===== config.mk =====
export PLATFORM = ihp-sg13g2
export DESIGN_NAME = alu_arbiter
export DESIGN_NICKNAME = d
export VERILOG_FILES = /design/src/rtl/alu_arbiter.sv
export SDC_FILE = /design/constraint.sdc
export NUM_CORES = 1
export LEC_CHECK = 0
export BUFFER_PORTS_ARGS = -buffer_cell sg13g2_buf_4
export CORE_MARGIN = 24
export CORE_UTILIZATION = 47
export DETAILED_ROUTE_END_ITERATION = 8
export PLACE_DENSITY = 0.89
export SYNTH_ARGS = -nofsm -noshare
export SYNTH_HDL_FRONTEND = slang
export SYNTH_SLANG_ARGS = --single-unit

===== constraint.sdc =====
create_clock -name CLK -period 1.1 [get_ports CLK]
set_input_delay 0.33 -clock CLK [delete_from_list [all_inputs] [get_ports CLK]]
set_output_delay 0.33 -clock CLK [all_outputs]
set_load 0.005 [all_outputs]

===== src/rtl/alu_arbiter.sv =====
// Round-robin arbiter sharing one combinational ALU between two valid/ready requesters.
// Operands are registered before driving the ALU; results return on a per-requester response handshake.
module alu_arbiter #(
  parameter int WIDTH = 32,
  parameter int OPW   = 4
) (
  input  logic                 CLK,
  input  logic                 RST,
  input  logic [1:0]           req_valid,
  output logic [1:0]           req_ready,
  input  logic [2*OPW-1:0]     req_op,
  input  logic [2*WIDTH-1:0]   req_porta,
  input  logic [2*WIDTH-1:0]   req_portb,
  output logic [1:0]           rsp_valid,
  input  logic [1:0]           rsp_ready,
  output logic [WIDTH-1:0]     rsp_out,
  output logic                 rsp_zf,
  output logic                 rsp_nf,
  output logic                 rsp_of,
  output logic [OPW-1:0]       alu_op,
  output logic [WIDTH-1:0]     alu_porta,
  output logic [WIDTH-1:0]     alu_portb,
  input  logic [WIDTH-1:0]     alu_out,
  input  logic                 alu_zf,
  input  logic                 alu_nf,
  input  logic                 alu_of,
  output logic                 busy
);

  typedef enum logic [1:0] {
    S_IDLE = 2'd0,
    S_EXEC = 2'd1,
    S_RESP = 2'd2
  } state_e;

  state_e state_q, state_d;

  logic             gnt_id_q, gnt_id_d;
  logic             rr_ptr_q, rr_ptr_d;
  logic [OPW-1:0]   op_q, op_d;
  logic [WIDTH-1:0] a_q, a_d;
  logic [WIDTH-1:0] b_q, b_d;
  logic [WIDTH-1:0] res_q, res_d;
  logic             zf_q, zf_d;
  logic             nf_q, nf_d;
  logic             of_q, of_d;

  logic             win_id;
  logic             accept;
  logic             rsp_hs;

  logic [OPW-1:0]   op_arr [2];
  logic [WIDTH-1:0] a_arr  [2];
  logic [WIDTH-1:0] b_arr  [2];

  // Unpack the concatenated requester buses into per-requester slices.
  generate
    for (genvar gi = 0; gi < 2; gi++) begin : g_unpack
      assign op_arr[gi] = req_op[gi*OPW +: OPW];
      assign a_arr[gi]  = req_porta[gi*WIDTH +: WIDTH];
      assign b_arr[gi]  = req_portb[gi*WIDTH +: WIDTH];
    end
  endgenerate

  // A lone requester always wins; a tie goes to the round-robin pointer.
  always_comb begin
    win_id = 1'b0;
    unique case (req_valid)
      2'b01:   win_id = 1'b0;
      2'b10:   win_id = 1'b1;
      2'b11:   win_id = rr_ptr_q;
      default: win_id = 1'b0;
    endcase
  end

  assign accept = (state_q == S_IDLE) && (req_valid != 2'b00);
  assign rsp_hs = (state_q == S_RESP) && rsp_ready[gnt_id_q];

  // State register
  always_ff @(posedge CLK) begin
    if (RST) begin
      state_q <= S_IDLE;
    end else begin
      state_q <= state_d;
    end
  end

  // Next-state logic
  always_comb begin
    state_d = state_q;
    unique case (state_q)
      S_IDLE:  if (accept) state_d = S_EXEC;
      S_EXEC:  state_d = S_RESP;
      S_RESP:  if (rsp_hs) state_d = S_IDLE;
      default: state_d = S_IDLE;
    endcase
  end

  // Output logic
  always_comb begin
    req_ready = 2'b00;
    rsp_valid = 2'b00;
    if (accept) begin
      req_ready[win_id] = 1'b1;
    end
    if (state_q == S_RESP) begin
      rsp_valid[gnt_id_q] = 1'b1;
    end
  end

  assign busy = (state_q != S_IDLE);

  // Datapath next-state: latch on accept, capture during EXEC, advance pointer on handshake.
  always_comb begin
    gnt_id_d = gnt_id_q;
    rr_ptr_d = rr_ptr_q;
    op_d     = op_q;
    a_d      = a_q;
    b_d      = b_q;
    res_d    = res_q;
    zf_d     = zf_q;
    nf_d     = nf_q;
    of_d     = of_q;
    if (accept) begin
      gnt_id_d = win_id;
      op_d     = op_arr[win_id];
      a_d      = a_arr[win_id];
      b_d      = b_arr[win_id];
    end
    if (state_q == S_EXEC) begin
      res_d = alu_out;
      zf_d  = alu_zf;
      nf_d  = alu_nf;
      of_d  = alu_of;
    end
    if (rsp_hs) begin
      rr_ptr_d = ~gnt_id_q;
    end
  end

  always_ff @(posedge CLK) begin
    if (RST) begin
      gnt_id_q <= 1'b0;
      rr_ptr_q <= 1'b0;
      op_q     <= '0;
      a_q      <= '0;
      b_q      <= '0;
      res_q    <= '0;
      zf_q     <= 1'b0;
      nf_q     <= 1'b0;
      of_q     <= 1'b0;
    end else begin
      gnt_id_q <= gnt_id_d;
      rr_ptr_q <= rr_ptr_d;
      op_q     <= op_d;
      a_q      <= a_d;
      b_q      <= b_d;
      res_q    <= res_d;
      zf_q     <= zf_d;
      nf_q     <= nf_d;
      of_q     <= of_d;
    end
  end

  // Holding registers drive the ALU directly, so it keeps its last operands between ops.
  assign alu_op    = op_q;
  assign alu_porta = a_q;
  assign alu_portb = b_q;
  assign rsp_out   = res_q;
  assign rsp_zf    = zf_q;
  assign rsp_nf    = nf_q;
  assign rsp_of    = of_q;

endmodule


===== ihp-sg13g2_excerpts/config.mk =====
# From ihp-sg13g2/config.mk (excerpt)
# The design's config.mk overrides what is set with ?=.
export DONT_USE_CELLS += \
sg13g2_lgcp_1 \
sg13g2_sighold \
sg13g2_slgcp_1 \
sg13g2_dfrbp_2
export IO_PLACER_V ?= Metal2
export IO_PLACER_H ?= Metal3
export MIN_ROUTING_LAYER    ?= Metal2
export MAX_ROUTING_LAYER    ?= Metal5

===== ihp-sg13g2_excerpts/tech.lef =====
# From ihp-sg13g2/lef/sg13g2_tech.lef (excerpt)
LAYER Metal1
  TYPE ROUTING ;
  DIRECTION HORIZONTAL ;
  PITCH 0.42 ;
  WIDTH 0.16 ;
END Metal1
LAYER Metal2
  TYPE ROUTING ;
  DIRECTION VERTICAL ;
  PITCH 0.48 ;
  WIDTH 0.20 ;
END Metal2
LAYER Metal3
  TYPE ROUTING ;
  DIRECTION HORIZONTAL ;
  PITCH 0.42 ;
  WIDTH 0.20 ;
END Metal3
LAYER Metal4
  TYPE ROUTING ;
  DIRECTION VERTICAL ;
  PITCH 0.48 ;
  WIDTH 0.20 ;
END Metal4
LAYER Metal5
  TYPE ROUTING ;
  DIRECTION HORIZONTAL ;
  PITCH 0.42 ;
  WIDTH 0.20 ;
END Metal5
# From ihp-sg13g2/lef/sg13g2_stdcell.lef (excerpt)
SITE CoreSite
  CLASS CORE ;
  SIZE 0.48 BY 3.78 ;
END CoreSite

===== ihp-sg13g2_excerpts/setRC.tcl =====
# From ihp-sg13g2/setRC.tcl (excerpt)
# kohm/um and pF/um, for estimates until the routed wires are extracted.
set_layer_rc -layer Metal2 -resistance 2.53519E-03 -capacitance 1.69121E-04
set_layer_rc -layer Metal3 -resistance 1.54329E-03 -capacitance 1.82832E-04
set_layer_rc -layer Metal4 -resistance 6.31424E-04 -capacitance 1.66454E-04
set_layer_rc -layer Metal5 -resistance 6.84051E-04 -capacitance 8.57431E-05
set_wire_rc -signal -resistance 2.07259E-03 -capacitance 1.73072E-04
set_wire_rc -clock -resistance 2.48603E-03 -capacitance 1.44812E-04

===== ihp-sg13g2_excerpts/cells.lib =====
/* An excerpt, not the whole library; the values are those that the flow read. Cells: for some kinds
   of gate, the type with the most instances after synthesis. It also covers part of the worst setup
   path after layout. Some of that path's arcs have their delay table, in full. The other tables are
   samples, cut to their first index points. Everything else is left out. */
/* ihp-sg13g2/lib/sg13g2_stdcell_typ_1p20V_25C.lib */
library (sg13g2_stdcell_typ_1p20V_25C) {
  delay_model : table_lookup;
  capacitive_load_unit (1,pf);
  leakage_power_unit : "1pW";
  time_unit : "1ns";
  voltage_unit : "1V";
  nom_temperature : 25;
  nom_voltage : 1.2;
  operating_conditions (sg13g2_stdcell_typ_1p20V_25C) {
    process : 1;
    temperature : 25;
    voltage : 1.2;
  }
  power_lut_template (POWER_7x7ds1) {
    variable_1 : input_transition_time;
    variable_2 : total_output_net_capacitance;
  }
  lu_table_template (TIMING_DELAY_7x7ds1) {
    variable_1 : input_net_transition;
    variable_2 : total_output_net_capacitance;
  }
  power_lut_template (passive_POWER_7x1ds1) {
    variable_1 : input_transition_time;
  }
  cell (sg13g2_a21oi_1) {
    area : 9.072;
    cell_leakage_power : 114.477;
    pin (Y) {
      direction : "output";
      function : "!((A1*A2)+B1)";
    }
    pin (A1) {
      direction : "input";
      capacitance : 0.00301392;
    }
    pin (A2) {
      direction : "input";
      capacitance : 0.00304949;
    }
    pin (B1) {
      direction : "input";
      capacitance : 0.00287829;
    }
  }
  cell (sg13g2_and3_2) {
    area : 12.7008;
    pin (X) {
      direction : "output";
      function : "(A*B*C)";
      timing () {
        related_pin : "A";
        timing_sense : positive_unate;
        timing_type : combinational;
        cell_rise (TIMING_DELAY_7x7ds1) {
          index_1 ("0.0186, 0.0966, 0.174, 0.3294, 0.6408, 1.263, 2.5074");
          index_2 ("0.001, 0.0468, 0.078, 0.1296, 0.216, 0.36, 0.6");
          values ( \
            "0.112059, 0.200639, 0.246412, 0.319318, 0.439846, 0.640213, 0.973337", \
            "0.146686, 0.235933, 0.281374, 0.354278, 0.474819, 0.675016, 1.0095", \
            "0.174149, 0.264959, 0.310535, 0.383487, 0.504246, 0.704452, 1.03868", \
            "0.216116, 0.310675, 0.356598, 0.429136, 0.549971, 0.750196, 1.08408", \
            "0.27672, 0.378962, 0.424422, 0.496783, 0.616523, 0.815565, 1.14877", \
            "0.358512, 0.476624, 0.524906, 0.5966, 0.716729, 0.914804, 1.24701", \
            "0.473982, 0.614811, 0.668613, 0.74054, 0.859876, 1.05875, 1.39216" \
          );
        }
      }
    }
    pin (A) {
      direction : "input";
      capacitance : 0.00255446;
    }
    pin (B) {
      direction : "input";
      capacitance : 0.00252396;
    }
    pin (C) {
      direction : "input";
      capacitance : 0.00252784;
    }
  }
  cell (sg13g2_buf_1) {
    area : 7.2576;
    cell_leakage_power : 110.317;
    pin (X) {
      direction : "output";
      function : "A";
    }
    pin (A) {
      direction : "input";
      capacitance : 0.00226339;
    }
  }
  cell (sg13g2_dfrbpq_1) {
    area : 48.9888;
    cell_leakage_power : 510.516;
    pin (Q) {
      direction : "output";
      function : "IQ";
    }
    pin (CLK) {
      direction : "input";
      capacitance : 0.00276968;
      internal_power () {
        rise_power (passive_POWER_7x1ds1) {
          index_1 ("0.0186, 0.0966");
          values ( \
            "0.0110468, 0.0106605" \
          );
        }
      }
    }
    pin (D) {
      direction : "input";
      capacitance : 0.00141962;
    }
    pin (RESET_B) {
      direction : "input";
      capacitance : 0.00508666;
    }
    ff (IQ,IQN) {
      clear : "RESET_B'";
      clocked_on : "CLK";
      next_state : "D";
    }
  }
  cell (sg13g2_dfrbpq_2) {
    area : 50.8032;
    pin (Q) {
      direction : "output";
      function : "IQ";
      timing () {
        related_pin : "CLK";
        timing_sense : non_unate;
        timing_type : rising_edge;
        cell_fall (TIMING_DELAY_7x7ds1) {
          index_1 ("0.0186, 0.0966, 0.174, 0.3294, 0.6408, 1.263, 2.5074");
          index_2 ("0.001, 0.0468, 0.078, 0.1296, 0.216, 0.36, 0.6");
          values ( \
            "0.166796, 0.229169, 0.264228, 0.321604, 0.417295, 0.576601, 0.841756", \
            "0.204373, 0.266674, 0.301771, 0.359087, 0.454836, 0.614001, 0.879566", \
            "0.229688, 0.291984, 0.327085, 0.384473, 0.480137, 0.639458, 0.904642", \
            "0.266348, 0.328652, 0.363775, 0.42114, 0.516847, 0.676008, 0.941281", \
            "0.317347, 0.379652, 0.414753, 0.472102, 0.567793, 0.727, 0.992259", \
            "0.386113, 0.448498, 0.483598, 0.540978, 0.636648, 0.795895, 1.06114", \
            "0.47277, 0.535037, 0.570129, 0.627507, 0.723248, 0.882508, 1.14765" \
          );
        }
      }
    }
    pin (CLK) {
      direction : "input";
      capacitance : 0.00277906;
    }
    pin (D) {
      direction : "input";
      capacitance : 0.00142328;
    }
    pin (RESET_B) {
      direction : "input";
      capacitance : 0.00513072;
    }
    ff (IQ,IQN) {
      clear : "RESET_B'";
      clocked_on : "CLK";
      next_state : "D";
    }
  }
  cell (sg13g2_nand2_1) {
    area : 7.2576;
    cell_leakage_power : 81.2456;
    pin (Y) {
      direction : "output";
      function : "!(A*B)";
      internal_power () {
        related_pin : "B";
        rise_power (POWER_7x7ds1) {
          index_1 ("0.0186, 0.0966");
          index_2 ("0.001, 0.0234");
          values ( \
            "0.00191815, 0.00206323", \
            "0.00176814, 0.00192937" \
          );
        }
      }
    }
    pin (A) {
      direction : "input";
      capacitance : 0.00288593;
    }
    pin (B) {
      direction : "input";
      capacitance : 0.00297812;
    }
  }
  cell (sg13g2_nor2_2) {
    area : 10.8864;
    pin (Y) {
      direction : "output";
      function : "!(A+B)";
      timing () {
        related_pin : "A";
        timing_sense : negative_unate;
        timing_type : combinational;
        cell_rise (TIMING_DELAY_7x7ds1) {
          index_1 ("0.0186, 0.0966, 0.174, 0.3294, 0.6408, 1.263, 2.5074");
          index_2 ("0.001, 0.0234, 0.039, 0.0648, 0.108, 0.18, 0.3");
          values ( \
            "0.0393946, 0.106203, 0.15156, 0.226241, 0.351065, 0.55913, 0.905332", \
            "0.0627281, 0.136898, 0.183051, 0.258155, 0.383367, 0.591488, 0.938075", \
            "0.0745904, 0.16073, 0.209575, 0.286174, 0.411712, 0.620061, 0.966714", \
            "0.0886413, 0.198483, 0.254663, 0.338018, 0.468399, 0.678387, 1.02547", \
            "0.103554, 0.253653, 0.325128, 0.424193, 0.570256, 0.792368, 1.14477", \
            "0.12346, 0.326083, 0.422011, 0.551189, 0.728166, 0.984079, 1.36435", \
            "0.151259, 0.4223, 0.551574, 0.725507, 0.961217, 1.27751, 1.72753" \
          );
        }
      }
    }
    pin (A) {
      direction : "input";
      capacitance : 0.00580332;
    }
    pin (B) {
      direction : "input";
      capacitance : 0.00560432;
    }
  }
  cell (sg13g2_o21ai_1) {
    area : 9.072;
    cell_leakage_power : 126.64;
    pin (Y) {
      direction : "output";
      function : "!((A1+A2)*B1)";
    }
    pin (A1) {
      direction : "input";
      capacitance : 0.00337155;
    }
    pin (A2) {
      direction : "input";
      capacitance : 0.0033406;
    }
    pin (B1) {
      direction : "input";
      capacitance : 0.00320963;
    }
  }
}

Cells and area after synthesis, for the excerpt's cell types
{"cell_type": "nand2_1", "count": 139, "area_um2": 1008.8}
{"cell_type": "dfrbpq_1", "count": 107, "area_um2": 5241.8}
{"cell_type": "a21oi_1", "count": 106, "area_um2": 961.6}
{"cell_type": "buf_1", "count": 14, "area_um2": 101.6}
{"cell_type": "o21ai_1", "count": 4, "area_um2": 36.3}
{"cell_type": "nor2_2", "count": 1, "area_um2": 10.9}
{"cell_type": "other types (12)", "count": 115, "area_um2": 1536.0}
{"cell_type": "total", "count": 486, "area_um2": 8897.1}

Slew, load and delay along the final worst setup path
Extracted parasitics: loads include the wires, and delays are computed at the effective capacitance, not at the whole load.
{"block": "layout_path_start", "kind": "register -> output", "launch_clk_at_ns": 0.3284}
{"cell_type": "dfrbpq_2", "arc": "CLK to Q", "edges": "rise to fall", "input_wire_delay_ns": 0.0000, "in_slew_ns": 0.0358, "load_cap_pF": 0.0117, "arc_delay_ns": 0.1896, "t_out_ns": 0.5179}
{"cell_type": "nor2_2", "arc": "A to Y", "edges": "fall to rise", "input_wire_delay_ns": 0.0001, "in_slew_ns": 0.0313, "load_cap_pF": 0.0154, "arc_delay_ns": 0.0867, "t_out_ns": 0.6047}
{"cell_type": "and3_2", "arc": "A to X", "edges": "rise to rise", "input_wire_delay_ns": 0.0002, "in_slew_ns": 0.0795, "load_cap_pF": 0.0155, "arc_delay_ns": 0.1671, "t_out_ns": 0.7720}
{"cell_type": "buf_8", "arc": "A to X", "edges": "rise to rise", "input_wire_delay_ns": 0.0003, "in_slew_ns": 0.0563, "load_cap_pF": 0.0167, "arc_delay_ns": 0.0803, "t_out_ns": 0.8526}
{"cell_type": "buf_8", "arc": "A to X", "edges": "rise to rise", "input_wire_delay_ns": 0.0003, "in_slew_ns": 0.0234, "load_cap_pF": 0.0126, "arc_delay_ns": 0.0627, "t_out_ns": 0.9156}
{"block": "layout_capture", "arrival_time_ns": 0.9159, "required_time_ns": 0.7700, "path_slack_ns": -0.1459}

==> flow_metrics.env <==
export IMPL_drv_cap=0
export IMPL_grt_pass1_vias=5269
export IMPL_hold_violations=0
export IMPL_clkLatencyLatePin_ns=0.33
export IMPL_syn_inst=486
export IMPL_antenna_cells=0
export IMPL_synthDistinctLibCells=18
export IMPL_finalClockSkew_ns=0.004711
export IMPL_cts_buffer_depth=2
export IMPL_yosysSeqAreaShare_pct=58.92
export IMPL_syn_area_um2=8900
export IMPL_drv_slew=0
export IMPL_syn_mean_instance_area_um2=18.31
export IMPL_track_usage_pct=10.98
export IMPL_drive_above_1_share_pct=38.05
export IMPL_min_path_type="in -> reg"
export IMPL_ys_warn_count=1
export IMPL_rsz0062_at_grt="yes"
export IMPL_crit_fanout=3
export IMPL_die_y_um=185.6
export IMPL_end_kind="primary output"
export IMPL_start_util_pct=49.00
export IMPL_critPathSlowestCell="dfrbpq_2"
export IMPL_io_buffer_count=284
export IMPL_setup_violations_final=63
export IMPL_max_freq_mhz=802.6
export IMPL_synth_mux_area_share_pct=0
export IMPL_p_sw_share_pct=18.57
export IMPL_drv_fanout=1
export IMPL_nFillCells=661
export IMPL_routed_wl_um=28840
export IMPL_crit_chain="nor2_2 > and3_2 > buf_8 > buf_8"
export IMPL_relSlewSlack_pct=90.56
export IMPL_cts_tree="built"
export IMPL_dieArea_um2=34450
export IMPL_hold_buffers=0
export IMPL_antenna_left=0
export IMPL_clock_power_share_pct=21.3
export IMPL_grt_pass1_wl_um=41350
export IMPL_place_hpwl_um=24180
export IMPL_clkTransAtPathRegs_ns=0.04
export IMPL_p_sw_mw=1.787
export IMPL_wl_per_cell_um=30.49
export IMPL_rows=35
export IMPL_wl_metal4_um=1024
export IMPL_critPathMaxStageDelay_ns=0.19
export IMPL_pwr_density_cell_nw_per_um2=655.5
export IMPL_crit_arrival_ns=0.92
export IMPL_place_inst=909
export IMPL_cts_buffers_inserted=17
export IMPL_root_buffer="buf_4"
export IMPL_finalCritPeriodShare_pct=113.3
export IMPL_leakage_nw=373.8
export IMPL_fin_area_um2=14680
export IMPL_synth_comb_area_leader="compound AO/OA/AOI/OAI gates"
export IMPL_pwr_share_comb_pct=18.4
export IMPL_cp_common_cell="buf_8"
export IMPL_overflow=0
export IMPL_tightest_slew_ns=0.2367
export IMPL_synth_seq_cells=107
export IMPL_layout_nets=1120
export IMPL_gp_congestion=0.6219
export IMPL_io_pins=285
export IMPL_setup_ws_ns=-0.1459
export IMPL_worstSetupPathType="reg -> out"
export IMPL_viasPerCell=5.478
export IMPL_synth_simple_area_share_pct=12.89
export IMPL_first_pass_iters=4
export IMPL_core_um2=18160
export IMPL_internal_power_mw=7.834
export IMPL_wl_metal2_um=15340
export IMPL_synth_compound_area_share_pct=19.51
export IMPL_grt_max_degree=17
export IMPL_route_vias_total=5182
export IMPL_start_kind="flip-flop"
export IMPL_drtIter0Drc=360
export IMPL_irDropWorstVdd_mv=12.81
export IMPL_drc_errors=0
export IMPL_fin_cells=946
export IMPL_cts_sinks=107
export IMPL_dpl_cell_area_um2=14000
export IMPL_outcome="finished with violations"
export IMPL_die_w_um=185.6
export IMPL_required_ns=0.77
export IMPL_tap_cells=0
export IMPL_synth_xor_area_share_pct=0
export IMPL_seqPwrFrac_pct=60.3
export IMPL_fin_crit_ns=1.246
export IMPL_syn2layout_area_growth_pct=64.91
export IMPL_wl_metal3_um=12480
export IMPL_h_tree_depth=4
export IMPL_violations="max-fanout violations, negative setup slack"
export IMPL_antenna_found_initial=0
per-stage QoR:
step | setup slack (ns) | total power, mW | util, % | hold WS (ns) | TNS (ns)
final | -0.1459 | 9.621 | 80.81 | 0.1626 | -2.726
after global routing | -0.2097 | 9.941 | 80.81 | 0.1296 | -8.243
after CTS | -0.1494 | 9.630 | 80.46 | 0.1440 | -0.7577
after detailed placement | -0.1125 | 7.513 | 77.09 | 0.2950 | -3.437
after global placement | -0.06986 | 7.452 | 77.09 | 0.2873 | -2.464
after floorplan | 0.07526 | 6.502 | - | 0.2853 | 0
cell families (layout without fill, tap and decap cells):
logic type,count (synthesis),in the layout
AOI/OAI and AO/OA,178,178
buffers and inverters,46,400
DFF,107,107
other,1,107
and+or+nand+nor,154,154
cell usage after synthesis:
cell | n | area (um2)
nor2b_1 | 3 | 27.22
inv_1 | 2 | 10.89
dfrbpq_1 | 107 | 5242
buf_8 | 4 | 94.35
nand2b_1 | 4 | 36.29
nor2_2 | 1 | 10.89
buf_16 | 8 | 362.9
buf_4 | 6 | 87.09
a21oi_1 | 106 | 961.6
nor2_1 | 4 | 29.03
buf_2 | 12 | 108.9
o21ai_1 | 4 | 36.29
and2_1 | 1 | 9.072
nand2_1 | 139 | 1009
tiehi | 1 | 7.258
buf_1 | 14 | 101.6
a22oi_1 | 68 | 737.7
and3_1 | 2 | 25.40
registers in the layout, summed over array words and instances (netlist names):
register	cells
gnt_id_q	1
rsp_nf	1
alu_porta	32
alu_portb	32
state_q	2
rsp_out	32
rr_ptr_q	1
rsp_zf	1
alu_op	4
rsp_of	1
cell type report:
class,count,area [um2],area share (%)
flip-flops and latches,107,5247,35.75
clock buffers,17,391.9,2.670
clock inverters,5,27.22,0.1854
inverters,2,10.89,0.07417
repair buffers,376,5320,36.25
tie cells,107,776.6,5.291
multi-input cells,332,2903,19.78
final timing paths:
path | cells after the start | slack (ns) | from | endpoint
setup reg to reg | 10 | -0.12 | state_q[0] | alu_porta[4]
setup / recovery | 4 | -0.15 | state_q[0] | req_ready[1]
hold / removal | 3 | 0.16 | req_porta[16] | alu_porta[16]
hold reg to reg | 2 | 0.30 | rsp_out[2] | rsp_out[2]
layout by cell type (no fill, tap or decap):
| cell | Yosys | layout |
|---|---|---|
| buf_4 | 6 | 291 |
| nand2_1 | 139 | 139 |
| tiehi | 1 | 107 |
| a21oi_1 | 106 | 104 |
| dfrbpq_1 | 107 | 104 |
| a22oi_1 | 68 | 68 |
| buf_1 | 14 | 42 |
| buf_8 | 4 | 34 |
| buf_2 | 12 | 22 |
| inv_1 | 2 | 7 |
| nand2b_1 | 4 | 4 |
| o21ai_1 | 4 | 4 |
| buf_16 | 8 | 4 |
| nor2_1 | 4 | 3 |
| dfrbpq_2 | 0 | 3 |
| nor2_2 | 1 | 2 |
| a21oi_2 | 0 | 2 |
| nor2b_1 | 3 | 2 |
| and3_1 | 2 | 1 |
| nor2b_2 | 0 | 1 |
| and2_1 | 1 | 1 |
| and3_2 | 0 | 1 |
repair_timing:
item / CTS / global route
endpoints found under the setup margin: 7 / 81
resized for setup: 17 / 14
hold endpoints to repair: 0 / 0
setup buffers: 13 / 3
cloned: 0 / 0
pin swaps: 41 / 3
layer usage:
metal | vias to the layer above | global-route usage [%] | share of wire (%)
Metal5 | - | 0 | 0
Metal2 | 2450 | 28.81 | 53
Metal1 | 2599 | - | -
Metal3 | 133 | 16.33 | 43
Metal4 | 0 | 0.2358 | 3.6
power groups by stage:
stage | combinational, mW | sequential, mW | clock, mW
floorplan | 0.675 | 5.83 | 0
global placement | 1.61 | 5.84 | 0
detailed placement | 1.65 | 5.86 | 0
CTS | 1.74 | 5.80 | 2.09
global route | 1.90 | 5.82 | 2.22
finish | 1.77 | 5.80 | 2.04
critical path: cells and delay by family (launching register included):
family | cells | cell delay [ns]
buffers and inverters | 2 | 0.14
AND/OR/NAND/NOR | 2 | 0.26
flip-flops | 1 | 0.19
Note: power is estimated with default switching activity, not from simulation.
